**config.mk**
```make
export PLATFORM = asap7
export DESIGN_NAME = sdrc_app_arb
export DESIGN_NICKNAME = d
export VERILOG_FILES = /design/src/rtl/sdrc_app_arb.sv
export SDC_FILE = /design/constraint.sdc
export NUM_CORES = 1
export LEC_CHECK = 0
export ABC_AREA = 1
export ABC_CLOCK_PERIOD_IN_PS = 450
export BUFFER_PORTS_ARGS = -buffer_cell BUFx2_ASAP7_75t_R
export CELL_PAD_IN_SITES_DETAIL_PLACEMENT = 1
export CELL_PAD_IN_SITES_GLOBAL_PLACEMENT = 1
export CORE_MARGIN = 1
export CORE_UTILIZATION = 27
export CORNER = TC
export DETAILED_ROUTE_END_ITERATION = 12
export GPL_ROUTABILITY_DRIVEN = 0
export GPL_TIMING_DRIVEN = 0
export MAX_ROUTING_LAYER = M5
export PLACE_DENSITY_LB_ADDON = 0.15
export SLEW_MARGIN = 40
export SYNTH_ARGS = -nofsm -noshare
export SYNTH_HDL_FRONTEND = slang
export SYNTH_SLANG_ARGS = --single-unit
```
**constraint.sdc**
```tcl
# times in ps, capacitances in fF
create_clock -name sdram_clk -period 450 [get_ports sdram_clk]
set_clock_uncertainty 15 [all_clocks]
set_input_delay 45 -clock sdram_clk [delete_from_list [all_inputs] [get_ports sdram_clk]]
set_output_delay 45 -clock sdram_clk [all_outputs]
set_load 1 [all_outputs]
```
**src/rtl/sdrc_app_arb.sv**
```systemverilog
// Multi-channel application arbiter in front of the SDRAM controller core.
// Round-robin request grant, write-data ownership, and read-return routing via a tag FIFO.
module sdrc_app_arb #(
  parameter int NUM_CH    = 4,
  parameter int APP_AW    = 26,
  parameter int dw        = 32,
  parameter int bl        = 9,
  parameter int RDQ_DEPTH = 4
) (
  input  logic                     sdram_clk,
  input  logic                     sdram_rst,
  input  logic [NUM_CH-1:0]        ch_req,
  input  logic [NUM_CH*APP_AW-1:0] ch_req_addr,
  input  logic [NUM_CH*bl-1:0]     ch_req_len,
  input  logic [NUM_CH-1:0]        ch_req_wr_n,
  output logic [NUM_CH-1:0]        ch_req_ack,
  input  logic [NUM_CH*dw-1:0]     ch_wr_data,
  input  logic [NUM_CH*dw/8-1:0]   ch_wr_en_n,
  output logic [NUM_CH-1:0]        ch_wr_next,
  output logic [NUM_CH-1:0]        ch_rd_valid,
  output logic [NUM_CH-1:0]        ch_last_rd,
  output logic [dw-1:0]            ch_rd_data,
  output logic                     app_req,
  output logic [APP_AW-1:0]        app_req_addr,
  output logic [bl-1:0]            app_req_len,
  output logic                     app_req_wr_n,
  input  logic                     app_req_ack,
  output logic [dw-1:0]            app_wr_data,
  output logic [dw/8-1:0]          app_wr_en_n,
  input  logic                     app_wr_next_req,
  input  logic                     app_last_wr,
  input  logic                     app_rd_valid,
  input  logic                     app_last_rd,
  input  logic [dw-1:0]            app_rd_data,
  output logic                     rd_orphan
);

  localparam int CW = (NUM_CH > 1) ? $clog2(NUM_CH) : 1;
  localparam int PW = $clog2(RDQ_DEPTH);
  localparam int BW = dw / 8;

  typedef enum logic [1:0] {
    IDLE,
    REQ,
    WDATA
  } state_e;

  state_e          state_q;
  logic [CW-1:0]   g_q;
  logic [CW-1:0]   w_q;
  logic [CW-1:0]   rr_ptr_q;
  logic [CW-1:0]   rr_ptr_d;
  logic            app_req_q;

  logic [CW-1:0]   tag_mem [RDQ_DEPTH];
  logic [PW-1:0]   wr_ptr_q;
  logic [PW-1:0]   rd_ptr_q;
  logic [PW:0]     count_q;
  logic [PW:0]     count_d;
  logic            rd_orphan_q;

  logic            fifo_full;
  logic            fifo_empty;
  logic [CW-1:0]   head;
  logic            push;
  logic            pop;
  logic            accept;

  logic [NUM_CH-1:0] eligible;
  logic              grant_vld;
  logic [CW-1:0]     grant_idx;

  assign fifo_full  = (count_q == (PW+1)'(RDQ_DEPTH));
  assign fifo_empty = (count_q == '0);
  assign head       = tag_mem[rd_ptr_q];

  assign accept = (state_q == REQ) && app_req_ack;
  assign pop    = app_rd_valid && app_last_rd && !fifo_empty;
  // A read can only be granted with room in the FIFO; the guard keeps a
  // direction flip during REQ from overrunning it.
  assign push   = accept && app_req_wr_n && (!fifo_full || pop);

  assign rr_ptr_d = (g_q == CW'(NUM_CH - 1)) ? '0 : g_q + CW'(1);

  // NOTE: every variable written in always_comb gets a default first so no latch is inferred.
  always_comb begin
    int idx;
    idx       = 0;
    grant_vld = 1'b0;
    grant_idx = '0;
    eligible  = '0;
    for (int i = 0; i < NUM_CH; i++) begin
      eligible[i] = ch_req[i] && (!ch_req_wr_n[i] || !fifo_full);
    end
    for (int k = 0; k < NUM_CH; k++) begin
      idx = int'(rr_ptr_q) + k;
      if (idx >= NUM_CH) idx = idx - NUM_CH;
      if (!grant_vld && eligible[idx]) begin
        grant_vld = 1'b1;
        grant_idx = CW'(idx);
      end
    end
  end

  // NOTE: sequential state uses non-blocking assignments so all registers update together.
  always_ff @(posedge sdram_clk) begin
    if (sdram_rst) begin
      state_q   <= IDLE;
      g_q       <= '0;
      w_q       <= '0;
      rr_ptr_q  <= '0;
      app_req_q <= 1'b0;
    end else begin
      case (state_q)
        IDLE: begin
          if (grant_vld) begin
            g_q       <= grant_idx;
            app_req_q <= 1'b1;
            state_q   <= REQ;
          end
        end
        REQ: begin
          // The grant is held until acked, even if the requester withdraws.
          if (app_req_ack) begin
            rr_ptr_q  <= rr_ptr_d;
            app_req_q <= 1'b0;
            if (app_req_wr_n) begin
              state_q <= IDLE;
            end else begin
              w_q     <= g_q;
              state_q <= WDATA;
            end
          end
        end
        WDATA: begin
          if (app_wr_next_req && app_last_wr) state_q <= IDLE;
        end
        default: state_q <= IDLE;
      endcase
    end
  end

  always_comb begin
    count_d = count_q;
    case ({push, pop})
      2'b10:   count_d = count_q + (PW+1)'(1);
      2'b01:   count_d = count_q - (PW+1)'(1);
      default: count_d = count_q;
    endcase
  end

  always_ff @(posedge sdram_clk) begin
    if (sdram_rst) begin
      wr_ptr_q    <= '0;
      rd_ptr_q    <= '0;
      count_q     <= '0;
      rd_orphan_q <= 1'b0;
    end else begin
      count_q <= count_d;
      if (push) wr_ptr_q <= wr_ptr_q + PW'(1);
      if (pop)  rd_ptr_q <= rd_ptr_q + PW'(1);
      if (app_rd_valid && fifo_empty) rd_orphan_q <= 1'b1;
    end
  end

  // NOTE: tag storage is not reset; the pointers and count alone define which entries are valid.
  always_ff @(posedge sdram_clk) begin
    if (push) tag_mem[wr_ptr_q] <= g_q;
  end

  assign app_req      = app_req_q;
  assign app_req_addr = ch_req_addr[int'(g_q)*APP_AW +: APP_AW];
  assign app_req_len  = ch_req_len[int'(g_q)*bl +: bl];
  assign app_req_wr_n = ch_req_wr_n[g_q];
  assign app_wr_data  = (state_q == WDATA) ? ch_wr_data[int'(w_q)*dw +: dw] : '0;
  assign app_wr_en_n  = (state_q == WDATA) ? ch_wr_en_n[int'(w_q)*BW +: BW] : '1;
  assign ch_rd_data   = app_rd_data;
  assign rd_orphan    = rd_orphan_q;

  always_comb begin
    ch_req_ack  = '0;
    ch_wr_next  = '0;
    ch_rd_valid = '0;
    ch_last_rd  = '0;
    if (state_q == REQ)   ch_req_ack[g_q] = app_req_ack;
    if (state_q == WDATA) ch_wr_next[w_q] = app_wr_next_req;
    if (!fifo_empty) begin
      ch_rd_valid[head] = app_rd_valid;
      ch_last_rd[head]  = app_last_rd;
    end
  end

endmodule

```
* Yosys cells after proc, flatten, opt, wreduce, memory -nomap -nowiden
Memories as Yosys holds them, arrays and structs flattened. A register that Yosys moved wholly into a read port is not among the register bits.
Cells that the tools add are included.
** Storage, ports and cells
- Bits in registers :: 17
- Memory bits (writable) :: 8
- Input port bits :: 331
- Output and inout bits :: 122
- Logic and storage cells :: 148
- Memories kept :: 1
** Memory list
- tag_mem :: words 4, bits a word 2, rd ports 1, clocked after Yosys merged registers in 1, wr ports 1, RTL line 55 : logic [CW-1:0] tag_mem [RDQ_DEPTH];
** Operators by class
- Add/sub/neg operators :: 12
- $mul :: 2
- $lt $le $gt $ge :: 14
- Eq/ne operators :: 9
- Shift operators :: 4
- Mux-type cells :: 52
- Bitwise logic cells :: 5
- Reduce and logical (&&, ||, !) cells :: 40
** Operators with widths (number)
- $mux 32 :: 5
- $lt 32x4->1 const B :: 4
- $shiftx 128x8->32 :: 1
- $shiftx 104x8->26 :: 1
- $shiftx 36x7->9 :: 1
- $mux 2 :: 11
- $mux 1 :: 20
- $mux 4 :: 5
- $logic_and 1x1->1 :: 17
- $and 4x4->4 :: 4
- $shiftx 16x5->4 :: 1
- $mul 2x4->6 const B :: 2
- $sub 3x3->4 const B :: 3
- $bmux 1 s2 :: 5
- $ge 3x3->1 const B :: 3
- $logic_not 1->1 :: 9
- $lt 2x3->1 const B :: 3
- $reduce_and 3->1 :: 3
- $add 2x1->2 const B :: 3
- $add 2x2->3 const B :: 2
- $demux 1 s2 :: 3
- $eq 2x2->1 const B :: 3
- $ge 2x1->1 const B :: 3
- $ne 2x2->1 const B :: 3
- 16 further kinds :: 23

* Logic depth before layout (Yosys ltp)
Gate-level depths: netlist (run 1).
- Depth after elaboration :: 19
- Gate-level depth with buffers :: 11
- Mapped depth without buffers :: 11

* Worst setup path after synthesis (run 1)
No wires, ideal clock.
- Path kind :: reg2reg
- From :: register count_q[0]
- To :: register count_q[2]
- Library setup time :: 20.3 ps
- Data arrival time :: 286.5 ps
- Data required time :: 414.7 ps
- Slack :: 128.2 ps
- Cell stages (with the launch flop) :: 11
- Path buffers :: 0
- Clock period less this slack :: 321.8 ps
- Cell sequence :: DFFHQNx1 NAND2x2 OAI21x1 NOR2x2 NOR2x1 OR3x2 INVx4 NAND2x2 OAI22x1 OAI21x1 NOR2x2
** Between the ends
- Cells in the longest elaborated chain, start to end :: 7
- Elaborated cells on any way between the ends :: 13
- Those cells by class :: 2 x add/sub; 3 x eq/ne; 1 x mux; 7 x reduce/logical
** Ends and longest elaborated chain
- from (decl) :: RTL line 58 : logic [PW:0] count_q;
- from (signal assigned) :: RTL line 159 : count_q <= count_d;
- $logic_not 3->1 :: RTL line 74 : assign fifo_empty = (count_q == '0);
- $logic_not 1->1
- $logic_and 1x1->1 :: RTL line 78 : assign pop = app_rd_valid && app_last_rd && !fifo_empty;
- $logic_or 1x1->1 :: RTL line 81 : assign push = accept && app_req_wr_n && (!fifo_full || pop);
- $logic_and 1x1->1 :: RTL line 81
- $eq 2x1->1 or $eq 2x2->1 (tied branches) :: RTL line 145 : case ({push, pop})
- $pmux 3 s2 or $reduce_bool 2->1 (tied branches)
Parallel ways exist; a longest one is shown, timed or not.
A chain may end at the register's enable or synchronous reset.

* Worst setup path after layout (run 1)
- From :: register g_q[1]
- To :: output port app_req_addr[15]
** Between the ends
- Cells in the longest elaborated chain, start to end :: 2
** Ends and longest elaborated chain
- from (decl) :: RTL line 49 : logic [CW-1:0] g_q;
- from (signal assigned) :: RTL line 117 : g_q <= grant_idx;
- $mul 2x4->6 :: RTL line 172 : assign app_req_addr = ch_req_addr[int'(g_q)*APP_AW +: APP_AW];
- $shiftx 104x8->26 :: RTL line 172
- to (decl) :: RTL line 24 : output logic [APP_AW-1:0] app_req_addr,
No other way between the ends.

==> results of run 1 <==
metrics by stage:
stage                     instances  cell area (um2)  utilization, %  setup slack [ps]
after CTS                       994             87.7            45.4              55.7
after global routing            994             87.7            45.4              38.0
after global placement          989             87.2            45.1               111
after detailed placement        989             87.2            45.1               105
final                           994             87.7            45.4              52.5
after floorplan                 468             53.7               -               128
state kept, by name, summed over array words and instances, names as in the netlist, named ones only:
register   cells
app_req        1
count_q        3
g_q            2
rd_orphan      1
rd_ptr_q       2
rr_ptr_q       2
state_q        2
tag_mem        8
w_q            2
wr_ptr_q       2
cells by family (layout without fill, tap and decap cells):
kind of cell | Yosys count | count (layout) | share of synthesized area [%]
buffers and inverters | 103 | 527 | 12.1
and+or+nand+nor | 100 | 100 | 18.2
xor gates and xnor gates | 1 | 1 | 0.299
AOI/OAI and AO/OA | 237 | 237 | 54.7
DFF | 27 | 27 | 14.7
power by group through the flow:
stage	Sequential, W	Combinational, W	Clock (W)
final	0.0000998	0.000297	0.0000389
after global routing	0.000101	0.000312	0.0000416
after CTS	0.0000999	0.000299	0.0000395
after detailed placement	0.000103	0.000298	0
after global placement	0.000103	0.000295	0
after floorplan	0.000102	0.000182	0
tightest hold or removal path, stage by stage:
cell and delay [ps]:
BUFx2 13, AO21x1 20, AOI21x1 10
final timing paths:
path | slack [ps] | cells after the start | endpoint | startpoint
worst max-delay path | 52 | 5 | app_req_addr[15] | g_q[1]
worst min-delay path | 0.02 | 3 | state_q[1] | app_last_wr
worst max register to register | 109 | 11 | g_q[1] | count_q[0]
worst min register to register | 39 | 1 | rd_orphan | rd_orphan
metal layers:
metal,track usage [%],wire (um)
M4,8.72,510
M6,-,0
M3,23.1,1160
M5,6.77,290
M2,26.2,985
M7,-,0
cell type report:
| class | count | area [um2] | share of cell area [%] |
|---|---|---|---|
| multi-input combinational | 338 | 39.3 | 44.8 |
| clock inverter | 1 | 0.117 | 0.133 |
| inverter | 39 | 1.79 | 2.05 |
| timing repair buffer | 420 | 30.6 | 34.9 |
| sequential | 27 | 7.87 | 8.98 |
| tap | 102 | 2.97 | 3.39 |
| buffer | 64 | 4.71 | 5.37 |
| clock buffer | 3 | 0.306 | 0.349 |
layout by cell type (no fill, tap or decap), drive strengths merged, types with 6 or more instances in the layout:
| cell | n |
|---|---|
| AO22 | 100 |
| DFFHQN | 27 |
| OA21 | 41 |
| AO221 | 41 |
| BUF | 487 |
| AND2 | 13 |
| NOR2 | 36 |
| AOI21 | 9 |
| NAND2 | 28 |
| INV | 40 |
| AO21 | 20 |
| AND3 | 11 |
| OR3 | 6 |
| OAI21 | 18 |
==> impl_metrics.py, run 1 <==
metrics = {
    "synth": {
        "synth.most_common_cell": "AO22x1",
        "yosysSeqAreaShare_pct": 14.7,
        "synth_commonest_cells": "100 x AO22x1, 61 x BUFx2, 41 x AO221x1, 41 x OA21x2, 36 x INVx1",
        "synthDistinctLibCells": 32,
        "synthArstFlopShare_pct": 0,
        "yosysTopAreaCellShare_pct": 24.4,
        "synth_seq_cells": 27,
        "synth_top_cell_by_area": "AO22x1",
        "netlist_area_um2": 53.7,
        "avgSynthCellArea_um2": 0.115,
        "synthCells": 468,
        "syn_nets": 799,
        "synth-main-ff-cell": "DFFHQNx1",
        "synth_warnings": 1,
        "synth_area_leaders": "AO22x1 24%, DFFHQNx1 15%, AO221x1 11%",
    },
    "power": {
        "clkPwrFrac_pct": 8.9,
        "p_per_area_nw_per_um2": 4970,
        "p_sw_w": 0.000176,
        "p_leak_nw": 77.6,
        "intPower_w": 0.000260,
        "power_frac_comb_pct": 68.2,
        "ir_worst_vdd_mv": 1.76,
        "power_w": 0.000436,
        "seqPwrFrac_pct": 22.9,
        "sw_frac_of_total_pct": 40.5,
    },
    "timing": {
        "hold_slack_ps": 0.0223,
        "maxSlewHeadroom_pct": 75.6,
        "hold_viol": 0,
        "fin_crit_ps": 398,
        "tightest_slew_ps": 78.0,
        "drv_slew": 0,
        "setup_viol": 0,
        "post-route-period-util_pct": 88.3,
        "rsz0062_at_grt": "false",
        "final.setup.tns_ps": 0,
        "max_freq_ghz": 2.52,
    },
    "flow_run": {
        "drv_cap": 0,
    },
    "clocking": {
        "cts_made_buffers": 3,
        "cts-root-buf": "BUFx4",
        "cts_resized": 0,
        "clock_latency_ps": 56,
        "cts_buffer_depth": 2,
        "cts_tree": "done",
        "cts_setup_buffers": 0,
        "cts.sinks": 27,
        "cts_max_level": 1,
        "cts_hold_buf": 1,
        "clk_pin_slew_ps": 32,
    },
    "floorplan": {
        "start_util_pct": 27.8,
        "die_h_um": 16.1,
        "die_area_um2": 259,
        "fp-row-count": 51,
        "ios": 453,
        "coreArea_um2": 193,
        "die_w_um": 16.1,
    },
    "worst_setup_path": {
        "critPathLaunchType": "flip-flop",
        "setup.worst_path.class": "reg -> out",
        "max_stage_delay_ps": 74,
        "critical_path.slowest_cell": "DFFHQNx1",
        "worstPathRequired_ps": 390,
        "critPathBufInv": 3,
        "crit_family": "buffers and inverters",
        "arrival_ps": 338,
        "cp_max_fo": 10,
        "cp-end-kind": "output pin",
        "path_cells": "INVx1 -> NOR2x1 -> BUFx2 -> AO221x1 -> BUFx2",
        "cpMostUsedCell": "BUFx2",
    },
    "placement": {
        "hpwl_mm": 2.63,
        "portBuffers": 419,
    },
    "grt": {
        "grt_usage_pct": 17.0,
        "grt_max_degree": 18,
        "grt_pass1_vias": 6927,
        "grt_pass1_wl_mm": 4.20,
        "grt_overflow": 0,
    },
    "worst_hold_path": {
        "hold_path.class": "in -> reg",
    },
    "routing": {
        "drt_iter0_drc": 152,
        "drtAntennaViolNets": 0,
        "via_per_inst": 7.08,
        "routed_wirelength_mm": 2.94,
        "route.detailed.drc": 0,
        "vias": 7041,
        "avgRoutedWirePerCell_um": 2.96,
        "drtPass1Iterations": 4,
    },
    "layout": {
        "nets": 1224,
        "antennaDiodeCount": 0,
        "n_fill_cell": 1495,
        "syn2layout_area_growth_pct": 63.4,
        "drive_gt1_share_pct": 63.5,
    },
    "outcome": {
        "status": "completed",
    },
}
Power figures use the tool's default switching activity.
==> run 2: changes to the inputs <==
MAX_ROUTING_LAYER = not set   (was M5)
==> impl_metrics.py, run 2 (synthesized netlist as in run 1, its figures left out) <==
metrics = {
    "routing": {
        "route.detailed.drc": 0,
        "via_per_inst": 7.07,
        "drtPass1Iterations": 4,
        "drtAntennaViolNets": 0,
        "routed_wirelength_mm": 2.94,
        "drt_iter0_drc": 166,
        "vias": 7023,
        "avgRoutedWirePerCell_um": 2.95,
    },
    "timing": {
        "fin_crit_ps": 394,
        "max_freq_ghz": 2.54,
        "maxSlewHeadroom_pct": 75.3,
        "hold_viol": 1,
        "tightest_slew_ps": 79.1,
        "setup_viol": 0,
        "final.setup.tns_ps": 0,
        "worst_slack_ps": 55.8,
        "hold_slack_ps": -1.13,
        "post-route-period-util_pct": 87.6,
        "drv_slew": 0,
        "rsz0062_at_grt": "false",
    },
    "clocking": {
        "clock_latency_ps": 56,
        "cts_buffer_depth": 2,
        "cts_max_level": 1,
        "cts.sinks": 27,
        "cts_resized": 0,
        "cts_hold_buf": 1,
        "cts-root-buf": "BUFx4",
        "cts_setup_buffers": 0,
        "clk_pin_slew_ps": 32,
        "cts_made_buffers": 3,
        "cts_tree": "done",
    },
    "grt": {
        "grt_usage_pct": 13.1,
        "grt_pass1_vias": 6985,
        "grt_max_degree": 18,
        "grt_pass1_wl_mm": 4.20,
        "grt_overflow": 0,
    },
    "layout": {
        "largest_register_ffs": 8,
        "syn2layout_area_growth_pct": 63.4,
        "drive_gt1_share_pct": 63.5,
        "nets": 1224,
        "antennaDiodeCount": 0,
        "final_common_cell": "BUFx2",
        "layout_common_cells": "481 x BUFx2, 100 x AO22x1, 41 x OA21x2, 41 x AO221x1, 36 x INVx1",
        "fin_cells": 994,
        "largest_registers": "tag_mem: 8 flops, count_q: 3 flops",
        "top_register": "tag_mem",
    },
    "worst_setup_path": {
        "arrival_ps": 334,
        "path_cells": "INVx1 -> NOR2x1 -> BUFx2 -> AO221x1 -> BUFx2",
        "cpMostUsedCell": "BUFx2",
        "cp_max_fo": 10,
        "critPathLaunchType": "flip-flop",
        "cp-end-kind": "output pin",
        "worstPathRequired_ps": 390,
        "max_stage_delay_ps": 74,
        "setup.worst_path.class": "reg -> out",
        "critical_path.slowest_cell": "DFFHQNx1",
    },
    "placement": {
        "dp_slack_ps": 105,
        "placed_cells": 989,
        "hpwl_mm": 2.63,
        "portBuffers": 419,
    },
    "power": {
        "sw_frac_of_total_pct": 40.5,
        "power_frac_comb_pct": 68.2,
        "power_w": 0.000436,
        "clkPwrFrac_pct": 8.9,
        "intPower_w": 0.000260,
        "p_leak_nw": 77.6,
        "seqPwrFrac_pct": 22.9,
        "ir_worst_vdd_mv": 1.75,
        "p_sw_w": 0.000176,
        "p_per_area_nw_per_um2": 4970,
    },
    "floorplan": {
        "die_area_um2": 259,
        "die_w_um": 16.1,
        "fp-row-count": 51,
        "coreArea_um2": 193,
        "start_util_pct": 27.8,
        "ios": 453,
        "die_h_um": 16.1,
    },
    "flow_run": {
        "drv_cap": 0,
    },
    "outcome": {
        "violations": "hold timing",
        "status": "finished with violations",
    },
    "worst_hold_path": {
        "hold_path.class": "in -> reg",
    },
}
[run 2: cell counts in the layout (fill, tap and decap cells not counted)]
Identical to the previous run, type by type.
[run 2: path summary, 6_finish.rpt]
| check | startpoint | endpoint | slack (ps) | cells past startpoint |
|---|---|---|---|---|
| setup / recovery | g_q[1] | app_req_addr[15] | 56 | 5 |
| hold / removal | app_last_wr | state_q[1] | -1 | 3 |
| hold reg to reg | rd_orphan | rd_orphan | 39 | 1 |
| setup reg to reg | count_q[0] | g_q[1] | 108 | 11 |
[run 2: worst max-delay path: cells and delay by family (launching register included)]
family	cells	cell delay, ps
buf+inv	3	117
flops	1	74
simple gates	1	49
compound gates	1	35
[run 2: stage by stage]
step	instance area [um2]	utilization, %
6_report	87.7	45.4
5_1_grt	87.7	45.4
4_1_cts	87.7	45.4
3_5_place_dp	87.2	45.1
3_3_place_gp	87.2	45.1
2_1_floorplan	53.7	-
[run 2: layer usage]
metal | wire length (um) | track usage, % | share of wire [%]
M3 | 1150 | 22.6 | 39
M5 | 295 | 7.24 | 10
M7 | 0 | 0 | 0
M2 | 970 | 25.6 | 33
M6 | 0 | 0 | 0
M4 | 519 | 9.46 | 18
[run 2: power groups by stage]
stage	registers (W)	clock network (W)	logic [W]
6_report	0.0000997	0.0000388	0.000297
5_1_grt	0.000101	0.0000417	0.000312
4_1_cts	0.0000999	0.0000395	0.000299
3_5_place_dp	0.000103	0	0.000298
3_3_place_gp	0.000103	0	0.000295
2_1_floorplan	0.000102	0	0.000182
[run 2: area by class of cell]
class,instances,area (um2)
inverters,39,1.79
well taps,102,2.97
repair buffers,420,30.6
clock buffers,3,0.306
clock inverters,1,0.117
multi-input cells,338,39.3
fillers,1495,106
flip-flops and latches,27,7.87
plain buffers,64,4.71
==> run 3: changes to the inputs <==
CELL_PAD_IN_SITES_DETAIL_PLACEMENT = not set   (was 1)
CELL_PAD_IN_SITES_GLOBAL_PLACEMENT = not set   (was 1)
CORE_ASPECT_RATIO = 1.25   (was not set)
CORE_UTILIZATION = 29   (was 27)
==> impl_metrics.py, run 3 (synthesized netlist as in run 1, its figures left out) <==
metrics = {
    "layout": {
        "fin_cells": 1005,
        "nets": 1225,
        "syn2layout_area_growth_pct": 64.7,
        "final_common_cell": "BUFx2",
        "largest_register_ffs": 8,
        "layout_common_cells": "482 x BUFx2, 100 x AO22x1, 41 x OA21x2, 41 x AO221x1, 36 x INVx1",
        "top_register": "tag_mem",
        "antennaDiodeCount": 0,
        "drive_gt1_share_pct": 63.5,
        "largest_registers": "tag_mem: 8 flops, count_q: 3 flops",
    },
    "clocking": {
        "cts-root-buf": "BUFx4",
        "cts.sinks": 27,
        "clock_latency_ps": 57,
        "clk_pin_slew_ps": 32,
        "cts_max_level": 1,
        "cts_tree": "done",
        "cts_made_buffers": 3,
        "cts_buffer_depth": 2,
    },
    "timing": {
        "fin_crit_ps": 392,
        "drv_slew": 0,
        "maxSlewHeadroom_pct": 72.5,
        "setup_viol": 0,
        "hold_slack_ps": 7.07,
        "rsz0062_at_grt": "false",
        "tightest_slew_ps": 87.9,
        "final.setup.tns_ps": 0,
        "max_freq_ghz": 2.55,
        "post-route-period-util_pct": 87.1,
        "hold_viol": 0,
    },
    "power": {
        "ir_worst_vdd_mv": 1.87,
        "p_per_area_nw_per_um2": 5110,
        "p_leak_nw": 78.3,
    },
    "worst_setup_path": {
        "setup.worst_path.class": "reg -> out",
        "timing.rr.start": "count_q[0]",
        "worstPathRequired_ps": 390,
        "cp-end-kind": "output pin",
        "max_stage_delay_ps": 74,
        "crit_path_start": "g_q[1]",
        "arrival_ps": 332,
        "cp_max_fo": 10,
        "crit_family": "buffers and inverters",
        "critPathBufInv": 3,
        "critPathLaunchType": "flip-flop",
        "critical_path.slowest_cell": "DFFHQNx1",
        "path_cells": "INVx1 -> NOR2x1 -> BUFx2 -> AO221x1 -> BUFx2",
        "cpMostUsedCell": "BUFx2",
    },
    "outcome": {
        "status": "completed",
    },
    "grt": {
        "grt_max_degree": 17,
        "grt_pass1_wl_mm": 3.48,
        "grt_overflow": 0,
        "grt_usage_pct": 11.3,
        "grt_pass1_vias": 6695,
    },
    "placement": {
        "hpwl_mm": 2.17,
        "portBuffers": 419,
        "placed_cells": 999,
    },
    "floorplan": {
        "ios": 453,
        "start_util_pct": 29.3,
        "coreArea_um2": 183,
        "die_w_um": 14.2,
        "fp-row-count": 56,
        "die_area_um2": 244,
        "die_h_um": 17.2,
    },
    "worst_hold_path": {
        "min_from": "sdram_rst",
        "hold_path.class": "in -> reg",
    },
    "routing": {
        "drtAntennaViolNets": 0,
        "via_per_inst": 6.57,
        "drtPass1Iterations": 4,
        "drt_iter0_drc": 167,
        "avgRoutedWirePerCell_um": 2.40,
        "routed_wirelength_mm": 2.41,
        "vias": 6607,
        "route.detailed.drc": 0,
    },
    "flow_run": {
        "drv_cap": 0,
    },
}
[run 3: layer usage]
metal / up-vias / wire [um] / global-route usage [%]
M1: 2600 / - / -
M3: 636 / 997 / 21.0
M5: 6 / 230 / 6.45
M4: 208 / 490 / 9.00
M6: 2 / 4 / 0.212
M2: 3155 / 691 / 19.8
M7: - / 0 / 0
[run 3: timing repair]
action	in CTS	in global routing
hold endpoints to repair	4	1
hold buffers	1	1
endpoints found under the setup margin	0	0
setup buffers	0	0
gates resized for setup	0	0
[run 3: metrics by stage]
stage / util [%] / area (um2) / setup WS (ps) / power (W)
6_report: 48.3 / 88.4 / 58.2 / 0.000452
5_1_grt: 48.3 / 88.4 / 38.5 / 0.000470
4_1_cts: 48.3 / 88.3 / 54.2 / 0.000455
3_5_place_dp: 47.8 / 87.5 / 106 / 0.000400
3_3_place_gp: 47.8 / 87.5 / 106 / 0.000400
2_1_floorplan: - / 53.7 / 128 / 0.000284
[run 3: final timing paths]
check / to / slack (ps) / cells past startpoint
max: app_req_len[5] / 58 / 5
max reg2reg: count_q[2] / 109 / 10
min: g_q[1] / 7 / 3
min reg2reg: rd_orphan / 38 / 1
[run 3: worst min-delay path: stages]
cell and delay (ps):
BUFx2 13, BUFx2 26, AOI21x1 11
[run 3: area by class of cell]
cell class / instances / area (um2)
Clock buffer: 4 / 0.744
Fill cell: 1020 / 94.5
Sequential cell: 27 / 7.87
Multi-Input combinational cell: 338 / 39.3
Buffer: 64 / 4.71
Timing Repair Buffer: 421 / 30.7
Tap cell: 112 / 3.27
Inverter: 39 / 1.79
[run 3: power breakdown]
part           switching, W  internal, W   total, W
sequential        0.0000103    0.0000892  0.0000994
combinational      0.000138     0.000157   0.000295
clock             0.0000232    0.0000342  0.0000575
